==> src/rtl/evm_pkg.sv <==
// Shared types, defaults and helpers for the multi-candidate voting machine.
package evm_pkg;

    localparam int DEF_NUM_CAND = 4;
    localparam int DEF_WIDTH    = 8;
    localparam int DEF_TIMEOUT  = 100;

    typedef enum logic [2:0] {
        IDLE,
        WAIT_CAND,
        WAIT_VOTE,
        VOTED,
        TALLY,
        DONE
    } evm_state_e;

    // Index 0 is reserved for "no candidate", so NUM_CAND+1 codes are needed.
    function automatic int name_width(input int num_cand);
        return $clog2(num_cand + 1);
    endfunction

endpackage

==> src/rtl/evm_multi_if.sv <==
// Ballot-unit / display-controller bundle of the voting machine.
interface evm_multi_if import evm_pkg::*; #(
    parameter int NUM_CAND = DEF_NUM_CAND,
    parameter int WIDTH    = DEF_WIDTH,
    parameter int NAME_W   = name_width(NUM_CAND)
);

    logic                switch_on_evm;
    logic                candidate_ready;
    logic [NUM_CAND-1:0] vote;
    logic                voting_session_done;
    logic [NAME_W-1:0]   display_sel;
    logic                display_winner;

    logic [NAME_W-1:0]   candidate_name;
    logic [WIDTH-1:0]    results;
    logic                invalid_results;
    logic                voting_in_progress;
    logic                voting_done;
    logic                vote_rejected;
    logic                count_saturated;

    modport master (
        output switch_on_evm, candidate_ready, vote, voting_session_done,
               display_sel, display_winner,
        input  candidate_name, results, invalid_results, voting_in_progress,
               voting_done, vote_rejected, count_saturated
    );

    modport slave (
        input  switch_on_evm, candidate_ready, vote, voting_session_done,
               display_sel, display_winner,
        output candidate_name, results, invalid_results, voting_in_progress,
               voting_done, vote_rejected, count_saturated
    );

endinterface

==> src/rtl/evm_tally_scan.sv <==
// Sequential max/argmax/tie scanner: walks one candidate per cycle while start is high.
module evm_tally_scan import evm_pkg::*; #(
    parameter int NUM_CAND = DEF_NUM_CAND,
    parameter int WIDTH    = DEF_WIDTH,
    parameter int IDX_W    = $clog2(NUM_CAND)
) (
    input  logic                      clk,
    input  logic                      rst,
    input  logic                      clear,
    input  logic                      start,
    input  logic [NUM_CAND*WIDTH-1:0] tallies,
    output logic                      done,
    output logic [WIDTH-1:0]          max,
    output logic [IDX_W-1:0]          argmax,
    output logic                      tie
);

    logic [IDX_W-1:0] idx;
    logic [WIDTH-1:0] cur;

    assign cur  = tallies[int'(idx) * WIDTH +: WIDTH];
    // High during the last scan cycle so the controller leaves TALLY on that edge.
    assign done = start && (idx == IDX_W'(NUM_CAND - 1));

    // NOTE: sequential state uses non-blocking assignments so every register
    // samples pre-edge values and simulation matches the synthesized flops.
    always_ff @(posedge clk or negedge rst) begin
        if (!rst) begin
            idx    <= '0;
            max    <= '0;
            argmax <= '0;
            tie    <= 1'b0;
        end else if (clear) begin
            idx    <= '0;
            max    <= '0;
            argmax <= '0;
            tie    <= 1'b0;
        end else if (start) begin
            idx <= done ? '0 : idx + IDX_W'(1);
            if (idx == '0) begin
                max    <= cur;
                argmax <= '0;
                tie    <= 1'b0;
            end else if (cur > max) begin
                max    <= cur;
                argmax <= idx;
                tie    <= 1'b0;
            end else if (cur == max) begin
                tie    <= 1'b1;
            end
        end else begin
            idx <= '0;
        end
    end

endmodule

==> src/rtl/evm_multi.sv <==
// Parametrised voting machine: ballot capture, saturating tallies, timeouts and result display.
module evm_multi import evm_pkg::*; #(
    parameter int NUM_CAND = DEF_NUM_CAND,
    parameter int WIDTH    = DEF_WIDTH,
    parameter int TIMEOUT  = DEF_TIMEOUT,
    parameter int NAME_W   = name_width(NUM_CAND)
) (
    input logic        clk,
    input logic        rst,
    evm_multi_if.slave bus
);

    localparam int               IDX_W     = $clog2(NUM_CAND);
    localparam int               TMR_W     = $clog2(TIMEOUT);
    localparam logic [WIDTH-1:0] TALLY_MAX = '1;

    evm_state_e                state, state_next;
    logic [TMR_W-1:0]          timer;
    logic [WIDTH-1:0]          tally [NUM_CAND];
    logic [NUM_CAND*WIDTH-1:0] tally_flat;
    logic [IDX_W-1:0]          sel_idx, vote_idx, disp_idx;
    logic                      vote_rejected, count_saturated;
    logic                      clear_all, ballot_valid, ballot_multi, timeout;
    logic                      scan_done, scan_tie;
    logic [WIDTH-1:0]          scan_max;
    logic [IDX_W-1:0]          scan_argmax;
    logic [NAME_W-1:0]         name_d;
    logic [WIDTH-1:0]          results_d;
    logic                      invalid_d;

    assign clear_all    = !bus.switch_on_evm || (state == IDLE);
    assign ballot_multi = $countones(bus.vote) > 1;
    assign ballot_valid = ($countones(bus.vote) == 1) && !bus.candidate_ready;
    assign timeout      = (timer == TMR_W'(TIMEOUT - 1));

    always_comb begin
        vote_idx = '0;
        for (int i = 0; i < NUM_CAND; i++) begin
            if (bus.vote[i]) vote_idx = IDX_W'(i);
        end
    end

    // NOTE: every always_comb output gets a default before any branch, so no
    // path leaves it unassigned and no latch is inferred.
    always_comb begin
        state_next = state;
        if (!bus.switch_on_evm) begin
            state_next = IDLE;
        end else begin
            case (state)
                IDLE:      state_next = WAIT_CAND;
                WAIT_CAND: begin
                    if (bus.candidate_ready)          state_next = WAIT_VOTE;
                    else if (bus.voting_session_done) state_next = TALLY;
                    else if (timeout)                 state_next = TALLY;
                end
                WAIT_VOTE: begin
                    if (ballot_valid) state_next = VOTED;
                    else if (timeout) state_next = WAIT_CAND;
                end
                VOTED:     state_next = bus.candidate_ready ? WAIT_VOTE : WAIT_CAND;
                TALLY:     if (scan_done) state_next = DONE;
                DONE:      state_next = DONE;
                default:   state_next = IDLE;
            endcase
        end
    end

    always_ff @(posedge clk or negedge rst) begin
        if (!rst) state <= IDLE;
        else      state <= state_next;
    end

    // Dwell timer restarts on every state change, including re-entry from VOTED.
    always_ff @(posedge clk or negedge rst) begin
        if (!rst) begin
            timer <= '0;
        end else if ((state_next == state) &&
                     (state == WAIT_CAND || state == WAIT_VOTE)) begin
            timer <= timer + TMR_W'(1);
        end else begin
            timer <= '0;
        end
    end

    // NOTE: the tally array is a handful of flops, not a RAM, so it is reset
    // explicitly; a memory macro would instead need a clear sequence.
    always_ff @(posedge clk or negedge rst) begin
        if (!rst) begin
            for (int i = 0; i < NUM_CAND; i++) tally[i] <= '0;
            sel_idx         <= '0;
            count_saturated <= 1'b0;
        end else if (clear_all) begin
            for (int i = 0; i < NUM_CAND; i++) tally[i] <= '0;
            sel_idx         <= '0;
            count_saturated <= 1'b0;
        end else begin
            if (state == WAIT_VOTE && ballot_valid) sel_idx <= vote_idx;
            if (state == VOTED) begin
                if (tally[sel_idx] == TALLY_MAX) count_saturated <= 1'b1;
                else                             tally[sel_idx] <= tally[sel_idx] + WIDTH'(1);
            end
        end
    end

    always_ff @(posedge clk or negedge rst) begin
        if (!rst) vote_rejected <= 1'b0;
        else      vote_rejected <= bus.switch_on_evm && (state == WAIT_VOTE) && ballot_multi;
    end

    for (genvar g = 0; g < NUM_CAND; g++) begin : g_flat
        assign tally_flat[g*WIDTH +: WIDTH] = tally[g];
    end

    evm_tally_scan #(
        .NUM_CAND (NUM_CAND),
        .WIDTH    (WIDTH),
        .IDX_W    (IDX_W)
    ) u_scan (
        .clk     (clk),
        .rst     (rst),
        .clear   (clear_all),
        .start   (state == TALLY),
        .tallies (tally_flat),
        .done    (scan_done),
        .max     (scan_max),
        .argmax  (scan_argmax),
        .tie     (scan_tie)
    );

    // Per-candidate tallies stay viewable even when the top count is shared.
    always_comb begin
        name_d    = '0;
        results_d = '0;
        invalid_d = 1'b0;
        disp_idx  = IDX_W'(bus.display_sel - NAME_W'(1));
        if (state == DONE) begin
            invalid_d = scan_tie;
            if (bus.display_winner) begin
                if (!scan_tie) begin
                    name_d    = NAME_W'(scan_argmax) + NAME_W'(1);
                    results_d = scan_max;
                end
            end else if (bus.display_sel != '0 && bus.display_sel <= NAME_W'(NUM_CAND)) begin
                name_d    = bus.display_sel;
                results_d = tally[disp_idx];
            end
        end
    end

    assign bus.candidate_name     = name_d;
    assign bus.results            = results_d;
    assign bus.invalid_results    = invalid_d;
    assign bus.voting_in_progress = (state == WAIT_VOTE);
    assign bus.voting_done        = (state == DONE);
    assign bus.vote_rejected      = vote_rejected;
    assign bus.count_saturated    = count_saturated;

endmodule
==> src/flat_wrapper.sv <==
// flat-port wrapper written by rule: the top's interface ports become plain ports
module evm_multi_flat import evm_pkg::*;
#(
    parameter int NUM_CAND = DEF_NUM_CAND,
    parameter int WIDTH    = DEF_WIDTH,
    parameter int TIMEOUT  = DEF_TIMEOUT,
    parameter int NAME_W   = name_width(NUM_CAND)
)
  (clk, rst, bus_switch_on_evm, bus_candidate_ready, bus_vote, bus_voting_session_done, bus_display_sel, bus_display_winner, bus_candidate_name, bus_results, bus_invalid_results, bus_voting_in_progress, bus_voting_done, bus_vote_rejected, bus_count_saturated);
  evm_multi_if #(.NUM_CAND(NUM_CAND), .WIDTH(WIDTH), .NAME_W(NAME_W)) bus_i ();
  input logic clk;
  input logic rst;
  input wire logic [$bits(bus_i.switch_on_evm)-1:0] bus_switch_on_evm;
  input wire logic [$bits(bus_i.candidate_ready)-1:0] bus_candidate_ready;
  input wire logic [$bits(bus_i.vote)-1:0] bus_vote;
  input wire logic [$bits(bus_i.voting_session_done)-1:0] bus_voting_session_done;
  input wire logic [$bits(bus_i.display_sel)-1:0] bus_display_sel;
  input wire logic [$bits(bus_i.display_winner)-1:0] bus_display_winner;
  output wire logic [$bits(bus_i.candidate_name)-1:0] bus_candidate_name;
  output wire logic [$bits(bus_i.results)-1:0] bus_results;
  output wire logic [$bits(bus_i.invalid_results)-1:0] bus_invalid_results;
  output wire logic [$bits(bus_i.voting_in_progress)-1:0] bus_voting_in_progress;
  output wire logic [$bits(bus_i.voting_done)-1:0] bus_voting_done;
  output wire logic [$bits(bus_i.vote_rejected)-1:0] bus_vote_rejected;
  output wire logic [$bits(bus_i.count_saturated)-1:0] bus_count_saturated;
  assign bus_i.switch_on_evm = bus_switch_on_evm;
  assign bus_i.candidate_ready = bus_candidate_ready;
  assign bus_i.vote = bus_vote;
  assign bus_i.voting_session_done = bus_voting_session_done;
  assign bus_i.display_sel = bus_display_sel;
  assign bus_i.display_winner = bus_display_winner;
  assign bus_candidate_name = bus_i.candidate_name;
  assign bus_results = bus_i.results;
  assign bus_invalid_results = bus_i.invalid_results;
  assign bus_voting_in_progress = bus_i.voting_in_progress;
  assign bus_voting_done = bus_i.voting_done;
  assign bus_vote_rejected = bus_i.vote_rejected;
  assign bus_count_saturated = bus_i.count_saturated;
  evm_multi #(.NUM_CAND(NUM_CAND), .WIDTH(WIDTH), .TIMEOUT(TIMEOUT), .NAME_W(NAME_W)) u_core (.clk(clk), .rst(rst), .bus(bus_i));
endmodule
==> config.mk <==
export PLATFORM = asap7
export DESIGN_NAME = evm_multi_flat
export DESIGN_NICKNAME = d
export VERILOG_FILES = /design/src/rtl/evm_pkg.sv /design/src/rtl/evm_multi_if.sv /design/src/rtl/evm_tally_scan.sv /design/src/rtl/evm_multi.sv /design/src/flat_wrapper.sv
export SDC_FILE = /design/constraint.sdc
export NUM_CORES = 1
export LEC_CHECK = 0
export BUFFER_PORTS_ARGS = -buffer_cell BUFx2_ASAP7_75t_R
export CORE_MARGIN = 0.5
export CORE_UTILIZATION = 30
export CORNER = BC
export CTS_BUF_LIST = BUFx4_ASAP7_75t_R BUFx8_ASAP7_75t_R
export DETAILED_ROUTE_END_ITERATION = 10
export PLACE_DENSITY_LB_ADDON = 0.3
export SETUP_SLACK_MARGIN = 50.0
export SLEW_MARGIN = 5
export SYNTH_ARGS = -nofsm -noshare
export SYNTH_HDL_FRONTEND = slang
export SYNTH_HIERARCHICAL = 1
export SYNTH_MINIMUM_KEEP_SIZE = 0
export SYNTH_SLANG_ARGS = --single-unit
==> constraint.sdc <==
# times in ps, capacitances in fF
create_clock -name clk -period 610 [get_ports clk]
set_clock_uncertainty 15 [all_clocks]
set_input_delay 152.5 -clock clk [delete_from_list [all_inputs] [get_ports clk]]
set_output_delay 152.5 -clock clk [all_outputs]
set_load 1 [all_outputs]
# Word-level counts from Yosys, hierarchy flattened
# Index checks and enable logic that the tools add are counted.
# Widths: inputs -> output; s select.
[word_totals]
ff_bits = 59
output_inout_bits = 16
word_cells = 122
[op_classes]
n_addsub = 8
order_cmp = 6
n_eq_ne = 12
shifts = 1
muxes = 55
n_bitwise = 2
reduce_logical = 25
[op_table]
columns = ["cell", "n"]
rows = [
  ["$mux 8", 13],
  ["$mux 32", 3],
  ["$mux 3", 11],
  ["$add 32x32->32", 1],
  ["$bmux 8 s2", 2],
  ["$bwmux 32", 1],
  ["$eq 32x2->1 const B", 1],
  ["$gt 32x2->1 const B", 1],
  ["$shiftx 32x6->8", 1],
  ["$mux 2", 12],
  ["$pmux 3 s6", 1],
  ["$demux 8 s2", 1],
  ["$mux 1", 10],
  ["$add 8x1->8 const B", 1],
  ["$eq 8x8->1", 1],
  ["$eq 8x8->1 const B", 1],
  ["$gt 8x8->1", 1],
  ["$logic_and 1x1->1", 8],
  ["$reduce_and 2->1", 4],
  ["$reduce_bool 2->1", 4],
  ["$add 7x1->7 const B", 1],
  ["$eq 7x7->1 const B", 1],
  ["$mux 7", 1],
  ["$eq 3x2->1 const B", 2],
  ["other kinds (19)", 26],
]

# Logic depth before layout (Yosys ltp)
# Gate-level depths: netlist (run 1).
[logic_depth]
word_depth = 10
ltp_mapped = 10
mapped_depth_nobuf = 9

# Hierarchy
# The synthesis (run 1) kept the hierarchy.
[by_module_without_submodules]
columns = ["mod", "n_inst", "cells_per_inst", "area_per_inst_um2"]
rows = [
  ["evm_multi", 1, 408, 54.150],
  ["evm_tally_scan", 1, 155, 18.371],
]

# Worst setup path before layout (run 1)
# OpenSTA, ideal clock, no wires.
[synth_path]
kind = "input-to-output"
startpoint = "in bus_display_sel[1]"
endpoint = "out bus_results[3]"
t_arrival_ps = 285.5
required_time_ps = 442.5
path_slack_ps = 157.0
stages = 7
n_path_buf = 2
path_cell_list = "BUFx2 > BUFx2 > NAND2x1 > OA211x2 > AO21x1 > AO32x1 > AND2x2"
[synth_between]
elab_chain_cells = 8
elab_cells_between_ends = 11
classes_between = "add/sub (1); order compare (1); mux (6); bitwise (1); reduce/logical (2)"
[synth_rtl]
columns = ["element", "line_no", "source"]
rows = [
  ["start: declaration", "flat_wrapper.sv:17", "input wire logic [$bits(bus_i.display_sel)-1:0] bus_display_sel;"],
  ["$sub 2x1->2", "evm_multi.sv:136", "disp_idx = IDX_W'(bus.display_sel - NAME_W'(1));"],
  ["$not 2->3 (not written as such)", "evm_multi.sv:146", "results_d = tally[disp_idx];"],
  ["$bmux 8 s2", "evm_multi.sv:146", ""],
  ["$mux 8 (not written as such) (2 in series)", "evm_multi.sv:146", ""],
  ["$mux 8 *", "evm_multi.sv:144", "end else if (bus.display_sel != '0 && bus.display_sel <= NAME_W'(NUM_CAND)) begin"],
  ["$mux 8 *", "evm_multi.sv:139", "if (bus.display_winner) begin"],
  ["$mux 8 *", "evm_multi.sv:137", "if (state == DONE) begin"],
  ["end: declaration", "flat_wrapper.sv:20", "output wire logic [$bits(bus_i.results)-1:0] bus_results;"],
]
# Mark *: on every way between the ends. The rest lies on a longest branch, timed or not. The select of a mux whose other input is x is not followed.

# Worst setup path after layout (run 1)
[layout_path]
startpoint = "in bus_display_sel[1]"
endpoint = "out bus_results[2]"
# Same word-level chain as after synthesis.

==> results of run 1 <==
[Yosys cell counts, drive strengths merged]
library cell | n | area [µm²]
AND2 | 30 | 2.624
AND3 | 22 | 1.925
AND4 | 5 | 0.5103
AO21 | 30 | 2.639
AO211 | 13 | 3.033
AO22 | 3 | 0.3937
AO222 | 2 | 0.3499
AO31 | 3 | 0.6998
AO32 | 21 | 2.449
AO33 | 1 | 0.1458
AOI21 | 4 | 0.4666
AOI211 | 14 | 2.449
AOI22 | 3 | 0.4374
BUF | 35 | 3.558
DFFASRHQN | 59 | 22.37
FA | 1 | 0.2041
INV | 86 | 3.805
MAJ | 2 | 0.2624
NAND2 | 39 | 3.412
NAND3 | 2 | 0.3208
NOR2 | 28 | 2.683
NOR3 | 2 | 0.4520
OA21 | 26 | 2.654
OA211 | 56 | 6.532
OA22 | 2 | 0.2916
OA222 | 1 | 0.1750
OA31 | 1 | 0.2187
OA33 | 1 | 0.1458
OAI21 | 12 | 1.400
OAI22 | 1 | 0.1458
OR2 | 5 | 0.4374
OR3 | 38 | 3.324
OR4 | 2 | 0.2041
OR5 | 1 | 0.1166
TIEHI | 2 | 0.08748
XNOR2 | 6 | 0.9623
XOR2 | 4 | 0.6415
[sequential cells by signal, indices dropped and copies added (netlist names)]
register and count:
u_core/state 3, u_core/u_scan/tie 1, u_core/sel_idx 2, u_core/bus.count_saturated 1
u_core/u_scan/max 8, u_core/tally 32, u_core/timer 7, u_core/u_scan/argmax 2
u_core/bus.vote_rejected 1, u_core/u_scan/idx 2
[power by group through the flow]
stage	Clock (mW)	Combinational (mW)	Sequential, mW
after global placement	0	0.0477	0.0868
after detailed placement	0	0.0482	0.0868
final	0.116	0.0482	0.0847
after CTS	0.119	0.0482	0.0846
after global routing	0.123	0.0508	0.0847
after floorplan	0	0.0415	0.0854
[area by class of cell]
| cell class | instances | area [µm²] |
|---|---|---|
| clock inverters | 2 | 0.1166 |
| flip-flops and latches | 59 | 22.37 |
| fillers | 1120 | 159.8 |
| well taps | 114 | 3.324 |
| repair buffers | 30 | 2.216 |
| multi-input cells | 381 | 42.70 |
| clock buffers | 14 | 1.575 |
| inverters | 86 | 3.805 |
| tie cells | 59 | 2.581 |
[layout by cell type (no fill, tap or decap), types with 22 or more instances in the layout]
cell and n:
AND2x2 30, AND3x1 22, AO21x1 29, BUFx2 28, DFFASRHQNx1 59, INVx1 84, NAND2x1 39, NOR2x1 24
OA211x2 56, OA21x2 26, OR3x1 38, TIEHIx1 59
[worst register-to-register path: cells and delay by family (launching register included)]
family                 cells  stage delay (ps)
AO/OA/AOI/OAI              3              108
buffers and inverters      2              124
flip-flops                 1               95
AND/OR/NAND/NOR            2               83
[per-stage QoR]
step,area [µm²],utilization (%)
CTS,78.69,32.99
global route,78.69,32.99
detailed placement,77.00,32.28
global placement,77.00,32.28
finish,78.69,32.99
floorplan,75.01,-
[layer usage]
layer | share of wire (%) | wire (µm)
M7 | 0 | 0
M6 | 0 | 0
M5 | 2.2 | 35
M4 | 6.8 | 109
M3 | 50 | 802
M2 | 41 | 658
[how the worst max path moves through the flow]
| stage | startpoint | to | slack (ps) | cells after the start |
|---|---|---|---|---|
| 4_1_cts | bus_display_sel[1] | bus_results[2] | 127 | 6 |
| 3_5_place_dp | bus_display_sel[1] | bus_results[2] | 127 | 6 |
| 6_report | bus_display_sel[1] | bus_results[2] | 125 | 6 |
| 5_1_grt | bus_display_sel[1] | bus_results[0] | 121 | 6 |
| 3_3_place_gp | bus_display_sel[1] | bus_results[1] | 129 | 6 |
| 2_1_floorplan | bus_display_sel[1] | bus_results[3] | 157 | 7 |
[kinds of logic after synthesis]
group / count (synthesis)
buffers and inverters: 121
other: 2
AND/OR/NAND/NOR: 174
flip-flops: 59
adder cells (fa/ha/maj): 3
AO/OA/AOI/OAI: 194
XOR/XNOR: 10
==> metrics, run 1 <==
critical path, cell by cell BUFx2 > NOR2x1 > XNOR2x2 > AO32x1 > AND2x2 > BUFx2; crit-path max FO 34; final worst slack approximately 120 ps; largest net degree at the start of global routing 60; Post-Synthesis Cells 563; Clock Sinks between 50 and 60; gr busiest metal M2; hold path cells 1; M3 usage in global routing between 10% and 20%; port bufs 28; combinational fraction of design power between 15 and 20%; mapped cell area about 73 µm²; Global Route Usage Sum between 7 and 8%; Top-Level Pins 29; CTS tree done; compound-gate portion of the synthesized area 33.96%; Syn Area/Cell 0.1288 µm²; CTS buffer count 9; first-pass GRT wire length around 2.5 mm; most frequent CP cell BUFx2; DIE WIDTH about 17 µm; internal reg-to-reg setup slack 180 ps; worst hold path type register to register; Final Hold Viols 0; setup TNS 0 ps; Switching Share roughly 36%; die area between 200 and 300 µm²; sequential fraction of the synthesis area slightly above 30%; Slew @ Worst Pin approximately 240 ps; CP Data Required Time roughly 440 ps; drt drc 0; register bit total from synthesis 59; clock network power share around 47%; vias in the first global route about 4.8k; number of DRC markers in iteration 0 ~170; period utilization between 70% and 80%; vias between 5k and 6k; share of cells above drive strength 1 32.81%; area share of and/or/nand/nor cells after synthesis 22.07%; Cell Pwr Density approximately 3200 nW/µm²; Worst R2R Path Depth 7; Worst Setup Start Kind primary input; WHS Endpoint u_core/bus.count_saturated; post-synthesis adder-cell area fraction less than 1%; Root Buffer BUFx4; ant diodes 0; Worst path max stage delay about 42 ps; Synth cell types 45; CP arrival around 320 ps; Routed WL around 1.6 mm; CTS max path bufs 2; clock transition at the registers of the reported paths 15 ps; Worst setup EP type output port; post-placement setup slack 127.0 ps; core area between 200 and 250 µm²; max_slew headroom 26.53%; HPWL Detailed 1.198 mm; M2 Use GR around 17%; leakage power 43.11 nW; Crit path buffers/inverters 2; Hold Path Origin u_core/bus.count_saturated; Post-CTS Setup Bufs 0; via/cell ratio ~7.3; r2r endpoint u_core/tally[17]; Tmin final a little under 500 ps; RSZ-0062 raised after global routing no; initial core utilization 30.41%; DRT antenna net count 0; GR Overflow Total 0; worst skew pair latency ~46 ps; XOR/XNOR Fraction of Synth Area roughly 2.2%; Worst R2R Start u_core/sel_idx[0]; Routed WL per cell roughly 2.2 µm; outcome complete, no violations; delay-heaviest family, CP buffers and inverters; Final Wtd Congestion between 0.5 and 0.6; Area Overhead vs Synth 8.504%; placed cell count about 730; die height approximately 17 µm; Pins Over Slew Limit 0; critical path's slowest cell BUFx2; sequential share of power between 30% and 40%; final setup violation count 0; H-tree Lvls 3; Pint approximately 160 µW; P_sw 88.38 µW; hold_buf cts 0; worst vdd ir about 1.4 mV; site row count 57; WS Path Type primary input to output port; Hold Worst Slack between 20 and 30 ps; Gates resized, CTS repair 0; Final Net Count 640; router iterations before antenna repair 4; Syn. warnings 34; Peak Freq 2061 MHz; final instance count without filler cells approximately 750; M4 usage under 10%; total power ~250 µW; max-cap violations 0; largest family of logic cells by synthesized area compound AO/OA/AOI/OAI gates
(Power assumes the default switching activity.)
==> run 2, diff against run 1 <==
==> constraint.sdc (replaced) <==
# times in ps, capacitances in fF
create_clock -name clk -period 485 [get_ports clk]
set_clock_uncertainty 15 [all_clocks]
set_input_delay 121.25 -clock clk [delete_from_list [all_inputs] [get_ports clk]]
set_output_delay 121.25 -clock clk [all_outputs]
set_load 1 [all_outputs]
==> run 2 against run 1 <==
Die area unchanged. Total power increased by 24%. Design area increased by 0.22%. Utilization increased by 0.073 points. Critical endpoint unchanged. Worst setup slack got worse by 63 ps. Clock-buffer cell count decreased by 2. Worst hold slack improved by 1.9 ps. Sequential power increased by 25%. Clock power increased by 22%. Largest power group unchanged. Critical path depth unchanged.
==> metrics, run 2 (synthesized netlist as in run 1, its figures left out) <==
commonest non-fill, non-tap cell in the layout INVx1; router iterations before antenna repair 4; final worst slack about 60 ps; RSZ-0062 raised after global routing no; Largest regs u_core/tally: 32 flops, u_core/u_scan/max: 8 flops, u_core/timer: 7 flops; max_slew headroom a little over a third; outcome complete, no violations; final setup violation count 0; Root Buffer BUFx4; Final Wtd Congestion 0.5454; Tmin final 423.1 ps; DIE WIDTH about 17 µm; DRT antenna net count 0; P_sw approximately 120 µW; Cell Pwr Density ~3900 nW/µm²; GR Overflow Total 0; worst vdd ir between 1 and 1.5 mV; setup TNS 0 ps; most frequent CP cell BUFx2; Reg with most FFs u_core/tally; clock network power share 45.8%; die height 16.55 µm; site row count 57; CTS tree done; Worst path max stage delay 43 ps; Placed Area just under 80 µm²; first-pass GRT wire length about 2.5 mm; ant diodes 0; worst hold path type register to register; CP arrival about 290 ps; placed cell count roughly 730; die area ~270 µm²; Worst Setup Start Kind primary input; Post-CTS Setup Bufs 0; Crit path buffers/inverters 2; Routed WL per cell between 2 and 2.5 µm; Pint 190.7 µW; Pins Over Slew Limit 0; critical path's slowest cell BUFx2; final instance count without filler cells between 700 and 800; Switching Share 38.09%; H-tree Lvls 3; commonest non-fill, non-tap cells in the layout INVx1 (84), DFFASRHQNx1 (59), TIEHIx1 (59); max-cap violations 0; port bufs 28; period utilization between 80 and 90%; combinational fraction of design power ~20%; leakage power 43.42 nW; delay-heaviest family, CP buffers and inverters; share of cells above drive strength 1 33.12%; drt drc 0; CTS max path bufs 2; clock transition at the registers of the reported paths about 16 ps; number of DRC markers in iteration 0 ~160; Worst setup EP type output port; critical path, cell by cell BUFx2 > NOR2x1 > XNOR2x2 > AO32x1 > AND2x2 > BUFx2; Slew @ Worst Pin 208.7 ps; largest net degree at the start of global routing 60; Hold Worst Slack around 28 ps; Final Instance Area roughly 79 µm²; Clock Sinks 59; Final Net Count 643; Top-Level Pins 29; hold_buf cts 0; core area between 200 and 250 µm²; post-placement setup slack roughly 64 ps; WS Path Type primary input to output port; sequential share of power approximately 34%; HPWL Detailed roughly 1.2 mm; CTS buffer count 9; max reg flops 32; Final Hold Viols 0; hold path cells 1; Area Overhead vs Synth 8.745%; initial core utilization between 30 and 40%; Gates resized, CTS repair 0; vias between 5k and 6k; Routed WL ~1.6 mm; Global Route Usage Sum 7.031%; worst skew pair latency 47 ps; Worst R2R Path Depth 7; crit-path max FO 34; Peak Freq ~2400 MHz; CP Data Required Time 349 ps; via/cell ratio between 7 and 8; Worst path depth 6; vias in the first global route roughly 4.8k
## run 2: cell types whose count changed in the layout (fill, tap and decap cells not counted)
cell	delta
INVx3	+3
BUFx8	-1
INVx2	-2
BUFx4	-1
BUFx3	+3
INVx4	+1
## run 2: power groups by stage
stage / clock network (mW) / registers [mW] / logic, mW
after floorplan: 0 / 0.107 / 0.0522
after global placement: 0 / 0.108 / 0.0607
after detailed placement: 0 / 0.108 / 0.0612
after CTS: 0.144 / 0.106 / 0.0613
after global routing: 0.150 / 0.106 / 0.0645
final: 0.141 / 0.106 / 0.0614
## run 2: area by class of cell
cell class / count / area, µm²
timing repair buffer: 33 / 2.479
inverter: 86 / 3.805
clock buffer: 12 / 1.298
tie: 59 / 2.581
clock inverter: 4 / 0.3062
fill: 1155 / 159.7
sequential: 59 / 22.37
multi-input combinational: 381 / 42.70
tap: 114 / 3.324
## run 2: per-stage QoR
| step | total power [mW] | utilization [%] |
|---|---|---|
| 5_1_grt | 0.3203 | 33.06 |
| 4_1_cts | 0.3105 | 33.06 |
| 3_5_place_dp | 0.1696 | 32.39 |
| 3_3_place_gp | 0.1691 | 32.39 |
| 2_1_floorplan | 0.1596 | - |
| 6_report | 0.3081 | 33.06 |
## run 2: worst paths after layout
check                                                start                          to  slack (ps)
worst max-delay path                    bus_display_sel[1]              bus_results[2]          62
worst min-delay path            u_core/bus.count_saturated  u_core/bus.count_saturated          28
worst max register to register           u_core/sel_idx[1]             u_core/tally[9]         144
worst min register to register  u_core/bus.count_saturated  u_core/bus.count_saturated          28
max in group asynchronous                              rst            u_core/tally[16]         318
min in group asynchronous                              rst    u_core/bus.vote_rejected          98
## run 2: layer usage
layer  wire [µm]  vias to the layer above  share of wire (%)  track usage, %
M3           789                      262                 49           13.95
M6             0                        0                  0               0
M2           670                     3082                 42           17.11
M1             -                     2069                  -               -
M7             0                        -                  0               0
M4           110                       29                6.9           1.450
M5            28                        0                1.8           1.763
==> run 3, diff against run 2 <==
--- a/config.mk
+++ b/config.mk
@@ -6,8 +6,9 @@
 export NUM_CORES = 1
 export LEC_CHECK = 0
 export BUFFER_PORTS_ARGS = -buffer_cell BUFx2_ASAP7_75t_R
+export CAP_MARGIN = 0
 export CORE_MARGIN = 0.5
-export CORE_UTILIZATION = 30
+export CORE_UTILIZATION = 60
 export CORNER = BC
 export CTS_BUF_LIST = BUFx4_ASAP7_75t_R BUFx8_ASAP7_75t_R
 export DETAILED_ROUTE_END_ITERATION = 10
==> run 3 against run 2 <==
Via count increased by 1.1%. Critical path type unchanged. Utilization increased by 33 points. Global-route usage increased by 5.3 points. Largest cell class unchanged. Largest power group unchanged.
==> metrics, run 3 (synthesized netlist as in run 1, its figures left out) <==
critical path, cell by cell BUFx2 > NAND2x1 > OA211x2 > AO21x1 > AO32x1 > AND2x2 > BUFx2; hold_buf cts 0; Final Hold Viols 0; Reg with most FFs u_core/tally; core area about 120 µm²; Placed Area between 70 and 80 µm²; Core Util, Final between 60% and 70%; most frequent CP cell BUFx2; number of DRC markers in iteration 0 141; die area roughly 140 µm²; Root Buffer BUFx4; CP arrival around 290 ps; vias in the first global route just under 5k; Pins Over Slew Limit 0; CTS max path bufs 2; Post-CTS Setup Bufs 0; Tmin final ~420 ps; via/cell ratio between 7 and 8; gr busiest metal M2; Routed WL per cell between 2 and 2.5 µm; max-cap violations 0; GR Overflow Total 0; port bufs 28; Worst path max stage delay about 48 ps; final instance count without filler cells a little over 700; Fillers between 600 and 700; Routed WL about 1.4 mm; Largest regs u_core/tally: 32 flops, u_core/u_scan/max: 8 flops, u_core/timer: 7 flops; CTS buffer count 9; placed cell count 698; worst hold path type register to register; RSZ-0062 raised after global routing no; Worst setup EP type output port; worst skew pair latency ~47 ps; site row count 40; Worst Setup Start Kind primary input; DRT antenna net count 0; Area Overhead vs Synth 7.418%; outcome complete, no violations; period utilization between 80% and 90%; Cell Pwr Density about 3900 nW/µm²; M4 usage between 2 and 3%; DIE WIDTH ~12 µm; M2 Use GR about 29%; CP Data Required Time around 350 ps; vias approximately 5.5k; Peak Freq about 2400 MHz; H-tree Lvls 3; crit-path max FO 34; ant diodes 0; WS Path Type primary input to output port; Top-Level Pins 29; max reg flops 32; max_slew headroom a little under two fifths; Clock Sinks between 50 and 60; router iterations before antenna repair 5; HPWL Detailed between 1 and 1.5 mm; Final Wtd Congestion roughly 0.6; Gates resized, CTS repair 0; CTS tree done; setup TNS 0 ps; Final Instance Area just under 80 µm²; worst vdd ir 1.862 mV; commonest non-fill, non-tap cells in the layout INVx1 (84), DFFASRHQNx1 (59), TIEHIx1 (59); M3 usage in global routing roughly a quarter; Slew @ Worst Pin approximately 200 ps; die height approximately 12 µm; commonest non-fill, non-tap cell in the layout INVx1; clock transition at the registers of the reported paths 18 ps; critical path's slowest cell BUFx2; leakage power roughly 44 nW; final setup violation count 0; share of cells above drive strength 1 approximately a third; drt drc 0; Global Route Usage Sum 12.28%; Final Net Count ~640; largest net degree at the start of global routing 60; total power approximately 300 µW; initial core utilization between 60% and 70%; first-pass GRT wire length roughly 2.3 mm
==> run 3: cell count changes in the layout (fill, tap and decap cells not counted) <==
cell / before / now
BUFx4: 11 / 9
BUFx3: 5 / 4
BUFx6f: 0 / 1
INVx2: 1 / 2
INVx3: 4 / 3
INVx4: 1 / 2
INVx5: 0 / 1
==> run 3: worst paths after layout <==
check                                                 from                    endpoint  slack, ps  cells after the start
worst min-delay path            u_core/bus.count_saturated  u_core/bus.count_saturated         25                      1
max in group asynchronous                              rst             u_core/tally[0]        318                      1
min in group asynchronous                              rst     u_core/u_scan/argmax[0]         92                      1
worst min register to register  u_core/bus.count_saturated  u_core/bus.count_saturated         25                      1
worst max register to register           u_core/sel_idx[0]            u_core/tally[17]        127                      8
worst max-delay path                    bus_display_sel[1]              bus_results[4]         63                      7
==> run 3: worst max-delay path: cells and delay by family <==
kind	cells	cell delay (ps)
AOI/OAI and AO/OA	3	69
buffers and inverters	2	62
and+or+nand+nor	2	25
==> run 3: metal layers <==
layer  vias to the layer above  wire length [µm]
M7                           -                 0
M6                           0                 2
M5                           2                21
M4                          30               165
M3                         373               733
M2                        3028               514
M1                        2069                 -
==> run 3: where the power goes <==
| part | internal, mW | switching (mW) |
|---|---|---|
| logic | 0.0208 | 0.0402 |
| registers | 0.102 | 0.00290 |
| clock network | 0.0603 | 0.0767 |
==> run 3: stage by stage <==
step	worst slack, ps	hold WS [ps]
floorplan	94.54	23.29
global placement	70.50	25.01
detailed placement	66.58	25.22
CTS	66.10	25.43
global route	59.02	26.70
finish	63.27	25.13
==> run 3: final cells by class <==
type / instances / area (µm²) / share of cell area [%]
Clock buffer: 10 / 1.094 / 1.404
Timing Repair Buffer: 33 / 2.537 / 3.257
Tie cell: 59 / 2.581 / 3.313
Multi-Input combinational cell: 381 / 42.70 / 54.82
Clock inverter: 6 / 0.4811 / 0.6176
Tap cell: 80 / 2.333 / 2.995
Inverter: 86 / 3.805 / 4.885
Sequential cell: 59 / 22.37 / 28.71
